**config.mk**
```make
export PLATFORM = ihp-sg13g2
export DESIGN_NAME = rr_priority_encoder_flat
export DESIGN_NICKNAME = d
export VERILOG_FILES = /design/src/rtl/rr_priority_encoder_pkg.sv /design/src/rtl/rr_priority_encoder_if.sv /design/src/rtl/rr_priority_encoder_pick.sv /design/src/rtl/rr_priority_encoder.sv /design/src/flat_wrapper.sv
export SDC_FILE = /design/constraint.sdc
export NUM_CORES = 1
export LEC_CHECK = 0
export BUFFER_PORTS_ARGS = -buffer_cell sg13g2_buf_1
export CORE_UTILIZATION = 30
export DETAILED_ROUTE_END_ITERATION = 10
export SLEW_MARGIN = 30
export SYNTH_ARGS = -nofsm -noshare
export SYNTH_HDL_FRONTEND = slang
export SYNTH_SLANG_ARGS = --single-unit
```
**constraint.sdc**
```tcl
create_clock -name clk -period 1.7 [get_ports clk]
set_input_delay 0 -clock clk [delete_from_list [all_inputs] [get_ports clk]]
set_output_delay 0 -clock clk [all_outputs]
set_load 0.02 [all_outputs]
```
**src/rtl/rr_priority_encoder_pkg.sv**
```systemverilog
// ---------------------------------------------------------------------------
// rr_priority_encoder_pkg
// Shared constants for the round-robin priority encoder slice:
//   RR_N_DEFAULT  default code width (2**N request lines)
//   RR_FIXED      ROUND_ROBIN encoding: fixed priority, lowest index wins
//   RR_ROTATE     ROUND_ROBIN encoding: rotating priority after last issue
//   CODE_RST      reset value of the presented code
//   PTR_RST       reset value of the rotation pointer
// ---------------------------------------------------------------------------
package rr_priority_encoder_pkg;

    localparam int RR_N_DEFAULT = 4;

    localparam bit RR_FIXED  = 1'b0;
    localparam bit RR_ROTATE = 1'b1;

    localparam int CODE_RST = 0;
    localparam int PTR_RST  = 0;

endpackage

```
**src/rtl/rr_priority_encoder_if.sv**
```systemverilog
// ---------------------------------------------------------------------------
// rr_priority_encoder_if
// Valid/ready code channel between the encoder and the digit-select path.
//   code   N-bit binary index of the presented request (producer -> consumer)
//   valid  code is meaningful                          (producer -> consumer)
//   ready  consumer accepts code on valid && ready      (consumer -> producer)
// Modports: master = encoder side, slave = consumer side.
// ---------------------------------------------------------------------------
interface rr_priority_encoder_if #(
    parameter int N = rr_priority_encoder_pkg::RR_N_DEFAULT
) ();

    logic [N-1:0] code;
    logic         valid;
    logic         ready;

    modport master (
        output code,
        output valid,
        input  ready
    );

    modport slave (
        input  code,
        input  valid,
        output ready
    );

endinterface

```
**src/rtl/rr_priority_encoder_pick.sv**
```systemverilog
// ---------------------------------------------------------------------------
// rr_pick
// Combinational rotating find-first over 2**N candidate bits.
//   cand  2**N  candidate request vector
//   ptr   N     index where the scan starts (wraps modulo 2**N)
//   any   1     at least one candidate bit is set
//   sel   N     index of the first set bit at or after ptr
// ---------------------------------------------------------------------------
module rr_pick #(
    parameter int N = rr_priority_encoder_pkg::RR_N_DEFAULT
) (
    input  logic [2**N-1:0] cand,
    input  logic [N-1:0]    ptr,
    output logic            any,
    output logic [N-1:0]    sel
);

    localparam int W = 2**N;

    // Two copies back to back: scanning from ptr upward through the doubled
    // vector visits ptr..W-1 and then 0..ptr-1 without a wrap compare.
    logic [2*W-1:0] dbl;

    assign dbl = {cand, cand};

    always_comb begin
        any = 1'b0;
        sel = '0;
        for (int j = 0; j < 2*W; j++) begin
            if (!any && (j >= int'(ptr)) && dbl[j]) begin
                any = 1'b1;
                sel = j[N-1:0];
            end
        end
    end

endmodule

```
**src/rtl/rr_priority_encoder.sv**
```systemverilog
// ---------------------------------------------------------------------------
// rr_priority_encoder
// Captures 2**N request lines as sticky pending bits, picks one (round-robin
// or fixed priority) and presents its index as a registered code held until
// a valid/ready handshake completes.
//   clk      system clock, rising edge
//   reset_n  asynchronous active-low reset
//   req      2**N level-sampled request lines
//   bus      code/valid/ready channel (master modport)
//   pending  registered sticky pending vector, issued bits excluded
//   overflow sticky merged-event flag, present only with
//            RR_PRIO_ENC_OVERFLOW_EN defined
// ---------------------------------------------------------------------------
module rr_priority_encoder
    import rr_priority_encoder_pkg::*;
#(
    parameter int N           = RR_N_DEFAULT,
    parameter bit ROUND_ROBIN = RR_ROTATE
) (
    input  logic                 clk,
    input  logic                 reset_n,
    input  logic [2**N-1:0]      req,
    rr_priority_encoder_if.master bus,
`ifdef RR_PRIO_ENC_OVERFLOW_EN
    output logic                 overflow,
`endif
    output logic [2**N-1:0]      pending
);

    localparam int W = 2**N;

    logic [N-1:0] code_q;
    logic         valid_q;
    logic [W-1:0] pending_q;
    logic [N-1:0] ptr_q;

    logic [W-1:0] cand;
    logic         load;
    logic [N-1:0] scan_start;
    logic         any;
    logic [N-1:0] sel;
    logic [W-1:0] sel_mask;
    logic [W-1:0] issue_mask;

    assign cand       = pending_q | req;
    assign load       = !valid_q || bus.ready;
    assign scan_start = (ROUND_ROBIN == RR_ROTATE) ? ptr_q : N'(0);
    assign sel_mask   = W'(1) << sel;
    // Only a bit actually loaded this edge counts as issued.
    assign issue_mask = (load && any) ? sel_mask : '0;

    rr_pick #(.N(N)) u_pick (
        .cand (cand),
        .ptr  (scan_start),
        .any  (any),
        .sel  (sel)
    );

    always_ff @(posedge clk or negedge reset_n) begin
        if (!reset_n) begin
            code_q    <= N'(CODE_RST);
            valid_q   <= 1'b0;
            pending_q <= '0;
            ptr_q     <= N'(PTR_RST);
        end else if (load) begin
            if (any) begin
                code_q    <= sel;
                valid_q   <= 1'b1;
                pending_q <= cand & ~sel_mask;
                ptr_q     <= sel + N'(1);
            end else begin
                valid_q   <= 1'b0;
                pending_q <= '0;
            end
        end else begin
            pending_q <= cand;
        end
    end

`ifdef RR_PRIO_ENC_OVERFLOW_EN
    logic overflow_q;

    always_ff @(posedge clk or negedge reset_n) begin
        if (!reset_n) begin
            overflow_q <= 1'b0;
        end else if (|(req & pending_q & ~issue_mask)) begin
            overflow_q <= 1'b1;
        end
    end

    assign overflow = overflow_q;
`else
    logic unused_issue;
    assign unused_issue = ^issue_mask;
`endif

    assign bus.code  = code_q;
    assign bus.valid = valid_q;
    assign pending   = pending_q;

endmodule

```
**src/flat_wrapper.sv**
```systemverilog
// flat-port wrapper written by rule: the top's interface ports become plain ports
module rr_priority_encoder_flat import rr_priority_encoder_pkg::*;
#(
    parameter int N           = RR_N_DEFAULT,
    parameter bit ROUND_ROBIN = RR_ROTATE
)
  (clk, reset_n, req, pending, bus_code, bus_valid, bus_ready);
  rr_priority_encoder_if #(.N(N)) bus_i ();
  input  logic clk;
  input  logic reset_n;
  input  logic [2**N-1:0] req;
  output logic [2**N-1:0] pending;
  output wire logic [$bits(bus_i.code)-1:0] bus_code;
  output wire logic [$bits(bus_i.valid)-1:0] bus_valid;
  input wire logic [$bits(bus_i.ready)-1:0] bus_ready;
  assign bus_code = bus_i.code;
  assign bus_valid = bus_i.valid;
  assign bus_i.ready = bus_ready;
  rr_priority_encoder #(.N(N), .ROUND_ROBIN(ROUND_ROBIN)) u_core (.clk(clk), .reset_n(reset_n), .req(req), .bus(bus_i), .pending(pending));
endmodule
```
==> results of run 1 <==
==> cells in the final DEF, fill, tap and decap left out, drive strengths merged <==
| master | netlist | layout |
|---|---|---|
| a21oi | 30 | 30 |
| nand2b | 3 | 3 |
| nand3 | 10 | 10 |
| a22oi | 5 | 5 |
| nand3b | 1 | 1 |
| dfrbpq | 25 | 25 |
| nand2 | 18 | 18 |
| or3 | 1 | 1 |
| nand4 | 4 | 4 |
| a221oi | 5 | 5 |
| nor4 | 10 | 10 |
| nor3 | 8 | 8 |
| and4 | 2 | 2 |
| mux2 | 4 | 4 |
| nor2b | 5 | 5 |
| dlygate4sd3 | 0 | 1 |
| xnor2 | 2 | 2 |
| buf | 6 | 91 |
| and3 | 1 | 1 |
| or4 | 3 | 3 |
| inv | 5 | 8 |
| a21o | 4 | 4 |
| nor2 | 32 | 32 |
| and2 | 7 | 7 |
| o21ai | 14 | 14 |
| or2 | 13 | 13 |
==> registers in the layout, indices dropped and copies added, names as in the netlist <==
name	cells
u_core.bus.code	4
u_core.bus.valid	1
u_core.pending	16
u_core.ptr_q	4
==> repair_timing <==
item,CTS,global route
pin swaps,0,15
setup buffers,1,13
endpoints found under the hold margin,1,0
resized for setup,2,21
endpoints found under the setup margin,14,23
hold buffers,1,0
cloned,0,0
==> worst paths after layout <==
check | start | to | depth (start not counted)
hold / removal | req[9] | u_core.pending[9] | 3
hold reg to reg | u_core.bus.code[2] | u_core.bus.code[2] | 2
setup reg to reg | u_core.ptr_q[1] | u_core.ptr_q[1] | 13
setup / recovery | u_core.ptr_q[1] | u_core.ptr_q[1] | 13
max in group asynchronous | reset_n | u_core.pending[15] | 2
min in group asynchronous | reset_n | u_core.ptr_q[1] | 1
==> power by group <==
group,internal (µW),switching (µW)
logic,452,605
clock network,114,131
registers,938,87.2
==> layer usage <==
layer	track usage (%)	part of all wire, %
Metal2	15.67	55
Metal3	8.137	39
Metal4	0.07346	6.5
Metal5	0	0
==> metrics by stage <==
step | util [%] | hold slack, ns | cell area, µm² | worst slack [ns] | setup TNS [ns]
floorplan | - | 0.09701 | 3144 | 0.1848 | 0
global placement | 36.19 | 0.1900 | 3620 | -0.03503 | -0.07964
detailed placement | 36.19 | 0.1886 | 3620 | -0.09678 | -0.2847
CTS | 37.61 | 0.01456 | 3761 | 0.001239 | 0
global route | 39.48 | 0.03210 | 3948 | -0.04721 | -0.2778
finish | 39.48 | 0.03700 | 3948 | 0.04417 | 0
==> kinds of logic (layout without fill, tap and decap cells) <==
family	after synthesis	after routing	share of synthesized area, %
AO/OA/AOI/OAI	58	58	18.40
AND/OR/NAND/NOR	118	118	35.32
multiplexers	4	4	2.366
buffers and inverters	11	100	4.039
flip-flops	25	25	38.95
XOR/XNOR	2	2	0.9233
==> area by class of cell <==
class	count	area, µm²	share of cell area, %
clock buffers	5	72.58	1.838
multi-input cells	182	1874	47.47
flip-flops and latches	25	1237	31.34
repair buffers	87	720.3	18.24
clock inverters	3	16.33	0.4136
inverters	5	27.22	0.6893
==> worst register-to-register path: stages (launching register included) <==
cell and delay, ns:
dfrbpq_2 0.23, buf_8 0.10, o21ai_1 0.10, nand3b_1 0.16
buf_4 0.12, buf_1 0.07, nor2_1 0.06, nor4_1 0.05
a221oi_1 0.14, buf_2 0.13, nand2_2 0.10, buf_1 0.11
xnor2_1 0.09, a21oi_1 0.08
==> results.md, run 1 <==
* Clk pin slew, worst setup/hold paths at 0.05 ns
* Largest net degree at the start of global routing at 9
* Synth Net Count at 237
* Vias in the first global route at 1948
* Final wirelength at 8118 µm
* Max_cap viols at 0
* Slew Limit Fails at 0
* Pwr Total at 2327 µW
* H-tree Lvls at 2
* Leakage at 0.3949 µW
* Num CTS Buffers at 5
* # Taps at 0
* GRT Resource Usage Total at 5.725%
* Max Clock Skew at 0.003326 ns
* Seq cells post-synth at 25
* Area Growth Syn to Fin at 25.56%
* Dpl hpwl at 6613 µm
* # DRC at 0
* Setup crit start kind: register
* Root buffer cell: buf_4
* Biggest area consumer among synthesized cells: dfrbpq_1
* Worst EP required at 1.77 ns
* Antenna Diode Count at 0
* Worst stage delay on the critical path at 0.23 ns
* Crit Path Max Fanout at 7
* Later-pin clock latency in the skew report at 0.19 ns
* Seq/Total Area, Yosys at 38.95%
* Slowest CP cell: dfrbpq_2
* Delay-heaviest family, CP: buffers and inverters
* Ys Warns at 1
* Routed wl Metal4 at 525 µm
* R2R Setup Slk at 0.04 ns
* Fillers at 648
* PD cells at 589.3 nW/µm²
* Final ANT Viol Nets at 0
* # setup viols final at 0
* Initial core utilization at 31.44%
* Hold Crit Class: input pin to register
* Critical path arrival at 1.73 ns
* Most used cell, CP: buf_1
* Share of layout cells above drive strength 1 at 15.96%
* Hold Fails Final Rpt at 0
* Clk sink count at 25
* Global placer's final weighted congestion at 0.5207
* Netlist cell types at 34
* Core ar. at 10000 µm²
* Synth Instances at 218
* Top cell type's share of synthesized area at 38.95%
* Worst VDD drop at 14.55 mV
* Post-synth top cells: a21oi_1 (30), nor2_1 (30), dfrbpq_1 (25)
* I/O Buffers at 39
* Ports at 40
* CTS tree: built
* Floorplan row count at 26
* Non-Filler Instances at 307
* Status: finished, final reports clean
* Endpoint class of the critical path: register
* Synth Cell Area at 3144 µm²
* Final min period at 1.656 ns
* Die ar. at 18870 µm²
* Die W at 137.4 µm
* Crit path cell chain: buf_8 > o21ai_1 > nand3b_1 > buf_4 > buf_1 > nor2_1 > nor4_1 > a221oi_1 > buf_2 > nand2_2 > buf_1 > xnor2_1 > a21oi_1
* Routed Metal2 length at 4436 µm
* Clock Path Buffers at 2
* Syn_area_per_cell at 14.42 µm²
* Initial antenna violation count at 0
* Critical setup path kind: register to register
* Max-fanout violation count at 0
* Metal3 WL at 3156 µm
* Vias/cell at 6.489
* Die Ht at 137.4 µm
* Final period util at 97.40%
* Buf+Inv Stages, Crit Path at 5
* Placed cell count at 284
* DR iter-0 viols at 154
* Slew HR at 90.94%
* Peak Freq at 603.9 MHz
* Top_reg_cell synth: dfrbpq_1
* Worst slew pin tran at 0.2272 ns
* Vias at 1992
* GRT overflow at 0
* DRT Pass-1 Iters at 5
* First-pass GRT wire length at 12360 µm
* Nets at 325
* Synth area leaders: dfrbpq_1 (39%), a21oi_1 (8.7%), nor2_1 (6.9%)
* Wire per inst at 26.44 µm
(Power assumes the default switching activity.)
==> run 2, diff against run 1 <==
--- a/config.mk
+++ b/config.mk
@@ -5,9 +5,9 @@
 export SDC_FILE = /design/constraint.sdc
 export NUM_CORES = 1
 export LEC_CHECK = 0
-export BUFFER_PORTS_ARGS = -buffer_cell sg13g2_buf_1
-export CORE_UTILIZATION = 30
+export CORE_UTILIZATION = 38
 export DETAILED_ROUTE_END_ITERATION = 10
+export DONT_BUFFER_PORTS = 1
 export SLEW_MARGIN = 30
 export SYNTH_ARGS = -nofsm -noshare
 export SYNTH_HDL_FRONTEND = slang
==> results.md, run 2 (synthesis results as in run 1) <==
* Initial antenna violation count at 0
* Hold depth at 3
* Hold Crit Class: input pin to register
* H-tree Lvls at 2
* Worst EP required at 1.79 ns
* Die W at 126.0 µm
* Floorplan row count at 23
* R2R Setup Slk at 0.07 ns
* Hold slack at 0.01975 ns
* Die ar. at 15870 µm²
* Later-pin clock latency in the skew report at 0.20 ns
* Initial core utilization at 40.08%
* DRT Pass-1 Iters at 4
* RSZ-0062 raised after global routing: true
* Final period util at 95.85%
* Final ANT Viol Nets at 0
* Max Clock Skew at 0.005413 ns
* # DRC at 0
* Worst flop-to-flop path startpoint: u_core.pending[14]
* R2r endpoint: u_core.ptr_q[3]
* Crit Path Max Fanout at 4
* Wire per inst at 26.93 µm
* Most frequent cells in the layout: buf_1 (50), a21oi_1 (29), nor2_1 (27)
* Leakage at 0.2668 µW
* Setup crit start kind: register
* Endpoint class of the critical path: register
* CTS tree: built
* I/O Buffers at 0
* Clk pin slew, worst setup/hold paths at 0.05 ns
* Most used cell, CP: a22oi_1
* Slew HR at 89.11%
* Hold worst-path end: u_core.bus.valid
* Max-fanout violation count at 0
* Slew Limit Fails at 0
* Vias at 1978
* Metal2 GRT Util at 18.08%
* Global placer's final weighted congestion at 0.4958
* Num CTS Buffers at 5
* Vias in the first global route at 1852
* Worst VDD drop at 6.434 mV
* Clk sink count at 25
* Worst R2R Path Depth at 9
* Max_cap viols at 0
* Design Area, Final at 3921 µm²
* First-pass GRT wire length at 11970 µm
* Pwr Total at 2304 µW
* Worst stage delay on the critical path at 0.18 ns
* Final wirelength at 7971 µm
* Metal3 Use GR at 9.968%
* Slowest CP cell: dfrbpq_1
* Number of flip-flops under the largest register name at 16
* Critical path arrival at 1.72 ns
* # Taps at 0
* Final min period at 1.629 ns
* Metal4 Usage GRT at 0%
* GRT overflow at 0
* Vias/cell at 6.682
* Root buffer cell: buf_4
* Worst slew pin tran at 0.2730 ns
* # setup viols final at 0
* Ports at 40
* Hold Fails Final Rpt at 0
* Antenna Diode Count at 0
* Area Growth Syn to Fin at 24.70%
* Placed cell areas at 3384 µm²
* Setup tns final at 0 ns
* DR iter-0 viols at 152
* GRT Resource Usage Total at 6.760%
* Most common cell after layout, fill and taps aside: buf_1
* Dpl hpwl at 6150 µm
* Share of layout cells above drive strength 1 at 16.22%
* Crit path cell chain: or2_1 > nor4_1 > a22oi_1 > buf_2 > nor2_1 > nand4_1 > a22oi_1 > and2_1 > mux2_1
* Critical setup path kind: register to register
* Status: finished, final reports clean
* Worst hold start: req[12]
* Final Util at 49.98%
* Grt peak-use layer: Metal2
* Core ar. at 7845 µm²
* Die Ht at 126.0 µm
* Nets at 314
* Clock Path Buffers at 2
* PD cells at 587.6 nW/µm²
* Largest net degree at the start of global routing at 26
* Peak Freq at 613.7 MHz
## run 2: cell types whose count changed in the layout (fill, tap and decap cells not counted), sizes merged
cell,before,now
buf,91,68
dlygate4sd3,1,13
## run 2: layout make-up
cell class                 count  area (µm²)
clock buffer                   5       72.58
clock inverter                 3       16.33
fill                         452        3925
inverter                       5       27.22
multi-input combinational    182        1865
sequential                    25        1236
timing repair buffer          76       704.0
## run 2: through the flow
| step | std cells | worst slack [ns] |
|---|---|---|
| floorplan | 218 | 0.1848 |
| CTS | 280 | 0.001785 |
| finish | 296 | 0.07055 |
| global route | 296 | -0.02903 |
| global placement | 258 | -0.02202 |
| detailed placement | 258 | -0.03102 |
## run 2: worst max-delay path by stage
stage                              to               start  cells past startpoint
finish                u_core.ptr_q[3]  u_core.pending[14]                      9
global route        u_core.pending[8]     u_core.ptr_q[1]                     10
CTS                   u_core.ptr_q[3]   u_core.pending[1]                      9
detailed placement    u_core.ptr_q[3]   u_core.pending[1]                      8
global placement    u_core.pending[1]   u_core.pending[1]                     10
floorplan             u_core.ptr_q[3]   u_core.pending[1]                      8
## run 2: timing repair
item	in CTS	in global routing
resized for setup	0	24
setup buffers	1	12
pin swaps	0	15
setup endpoints to repair	8	23
hold endpoints to repair	37	0
hold buffers	13	0
## run 2: power breakdown
part,internal [µW],switching [µW]
clock network,114,140
logic,428,589
registers,936,96.7
## run 2: metal layers
layer   vias up  routed length, µm  share of wire [%]
Metal5        -                  3              0.038
Metal4        2                441                5.5
Metal3       87               3216                 40
Metal2      924               4310                 54
Metal1      965                  -                  -
## run 2: critical path: cells and delay by family, from the launching register on
kind / cells / cell delay (ns)
AO/OA/AOI/OAI: 2 / 0.34
multiplexers: 1 / 0.16
flip-flops: 1 / 0.18
AND/OR/NAND/NOR: 5 / 0.71
buffers and inverters: 1 / 0.14
==> run 3, diff against run 2 <==
--- a/config.mk
+++ b/config.mk
@@ -8,6 +8,7 @@
 export CORE_UTILIZATION = 38
 export DETAILED_ROUTE_END_ITERATION = 10
 export DONT_BUFFER_PORTS = 1
+export MAX_ROUTING_LAYER = Metal4
 export SLEW_MARGIN = 30
 export SYNTH_ARGS = -nofsm -noshare
 export SYNTH_HDL_FRONTEND = slang
==> results.md, run 3 (synthesis results as in run 1) <==
* Die ar. at 15870 µm²
* Hold slack at 0.01800 ns
* Area Growth Syn to Fin at 24.87%
* Num CTS Buffers at 5
* Max Clock Skew at 0.006974 ns
* Crit Path Max Fanout at 7
* Status: finished, final reports clean
* Hold Crit Class: input pin to register
* Dpl hpwl at 6150 µm
* Setup tns final at 0 ns
* Critical setup path kind: register to register
* Die W at 126.0 µm
* Clk pwr share at 11.0%
* Vias/cell at 6.625
* Final min period at 1.612 ns
* Slowest CP cell: nor4_1
* Ports at 40
* RSZ-0062 raised after global routing: true
* Antenna Diode Count at 0
* Worst VDD drop at 6.354 mV
* Initial core utilization at 40.08%
* Critical path arrival at 1.68 ns
* Endpoint class of the critical path: register
* GRT overflow at 0
* Worst slew pin tran at 0.2683 ns
* Clock Path Buffers at 2
* Worst R2R Path Depth at 10
* Setup crit start kind: register
* Clk sink count at 25
* Most frequent cells in the layout: buf_1 (50), a21oi_1 (28), nor2_1 (27)
* Internal power at 1479 µW
* Gate power share at 44.2%
* CTS tree: built
* Worst stage delay on the critical path at 0.27 ns
* Worst flop-to-flop path startpoint: u_core.ptr_q[1]
* Largest net degree at the start of global routing at 26
* Worst EP required at 1.77 ns
* Fillers at 455
* Max_cap viols at 0
* Sw frac at 35.93%
* Die Ht at 126.0 µm
* # DRC at 0
* Final period util at 94.84%
* H-tree Lvls at 2
* Initial antenna violation count at 0
* R2R Setup Slk at 0.09 ns
* First-pass GRT wire length at 12010 µm
* Peak Freq at 620.3 MHz
* Net switching power at 829.2 µW
* Delay-heaviest family, CP: simple AND/OR/NAND/NOR gates
* Hold depth at 3
* R2r endpoint: u_core.pending[13]
* Slew Limit Fails at 0
* Max-fanout violation count at 0
* DR iter-0 viols at 177
* Wire per inst at 27.31 µm
* Buf+Inv Stages, Crit Path at 3
* PD cells at 587.8 nW/µm²
* Root buffer cell: buf_4
* Crit path cell chain: buf_1 > buf_1 > nor3_2 > buf_1 > nor4_1 > nand3_1 > nand4_1 > nand2_1 > nor2_2 > a21oi_1
* Sequential power share at 44.8%
* Later-pin clock latency in the skew report at 0.20 ns
* Nets at 314
* Worst hold start: req[12]
* GRT Resource Usage Total at 9.439%
* # setup viols final at 0
* Vias at 1961
* Global placer's final weighted congestion at 0.6150
* Slew HR at 89.30%
* Vias in the first global route at 1857
* DRT Pass-1 Iters at 4
* Final wirelength at 8084 µm
* Hold worst-path end: u_core.bus.valid
* I/O Buffers at 0
* Number of flip-flops under the largest register name at 16
* Leakage at 0.2661 µW
* # Taps at 0
* Final ANT Viol Nets at 0
* Clk pin slew, worst setup/hold paths at 0.05 ns
* Core ar. at 7845 µm²
* Hold Fails Final Rpt at 0
* Share of layout cells above drive strength 1 at 16.55%
* Most used cell, CP: buf_1
* Floorplan row count at 23
* Most common cell after layout, fill and taps aside: buf_1
[run 3: cell count changes in the layout (fill, tap and decap cells not counted)]
cell,change
a21oi_2,+1
a21oi_1,-1
[run 3: what timing repair did]
item,CTS,global route
setup endpoints to repair,8,23
resized for setup,0,25
pin swaps,0,17
setup buffers,1,12
hold buffers,13,0
endpoints found under the hold margin,37,0
[run 3: per-layer routing]
metal	vias to the layer above	GRT usage [%]	wire, µm
Metal5	-	-	0
Metal2	880	18.20	4224
Metal4	0	0	658
Metal1	963	-	-
Metal3	118	9.946	3201
[run 3: layout make-up]
type / count / area (µm²) / share of cell area [%]
clock inverters: 3 / 16.33 / 0.4159
inverters: 5 / 27.22 / 0.6932
multi-input cells: 182 / 1871 / 47.64
repair buffers: 76 / 704.0 / 17.93
flip-flops and latches: 25 / 1236 / 31.47
clock buffers: 5 / 72.58 / 1.848
[run 3: worst max path at each step]
stage               cells past startpoint                  to              start
CTS                                     9     u_core.ptr_q[3]  u_core.pending[1]
global placement                       10   u_core.pending[1]  u_core.pending[1]
detailed placement                      8     u_core.ptr_q[3]  u_core.pending[1]
global route                           10   u_core.pending[8]    u_core.ptr_q[1]
finish                                 10  u_core.pending[13]    u_core.ptr_q[1]
floorplan                               8     u_core.ptr_q[3]  u_core.pending[1]
[run 3: worst min-delay path, cell delays in order]
cell	delay, ns
nor4_1	0.04
buf_1	0.08
nand3_1	0.04
[run 3: stage by stage]
stage / total power (µW) / cells / instance area (µm²) / setup slack, ns / utilization, %
2_1_floorplan: 1655 / 218 / 3144 / 0.1848 / -
3_3_place_gp: 1894 / 258 / 3384 / -0.02202 / 43.13
3_5_place_dp: 1877 / 258 / 3384 / -0.03102 / 43.13
4_1_cts: 2162 / 280 / 3694 / 0.001785 / 47.09
5_1_grt: 2443 / 296 / 3926 / -0.02998 / 50.05
6_report: 2308 / 296 / 3926 / 0.08779 / 50.05
[run 3: power groups by stage]
stage               clock network, µW  logic [µW]  registers [µW]
floorplan                           0         615            1040
global placement                    0         868            1030
detailed placement                  0         847            1030
CTS                               260         882            1020
global route                      278        1120            1050
finish                            253        1020            1030
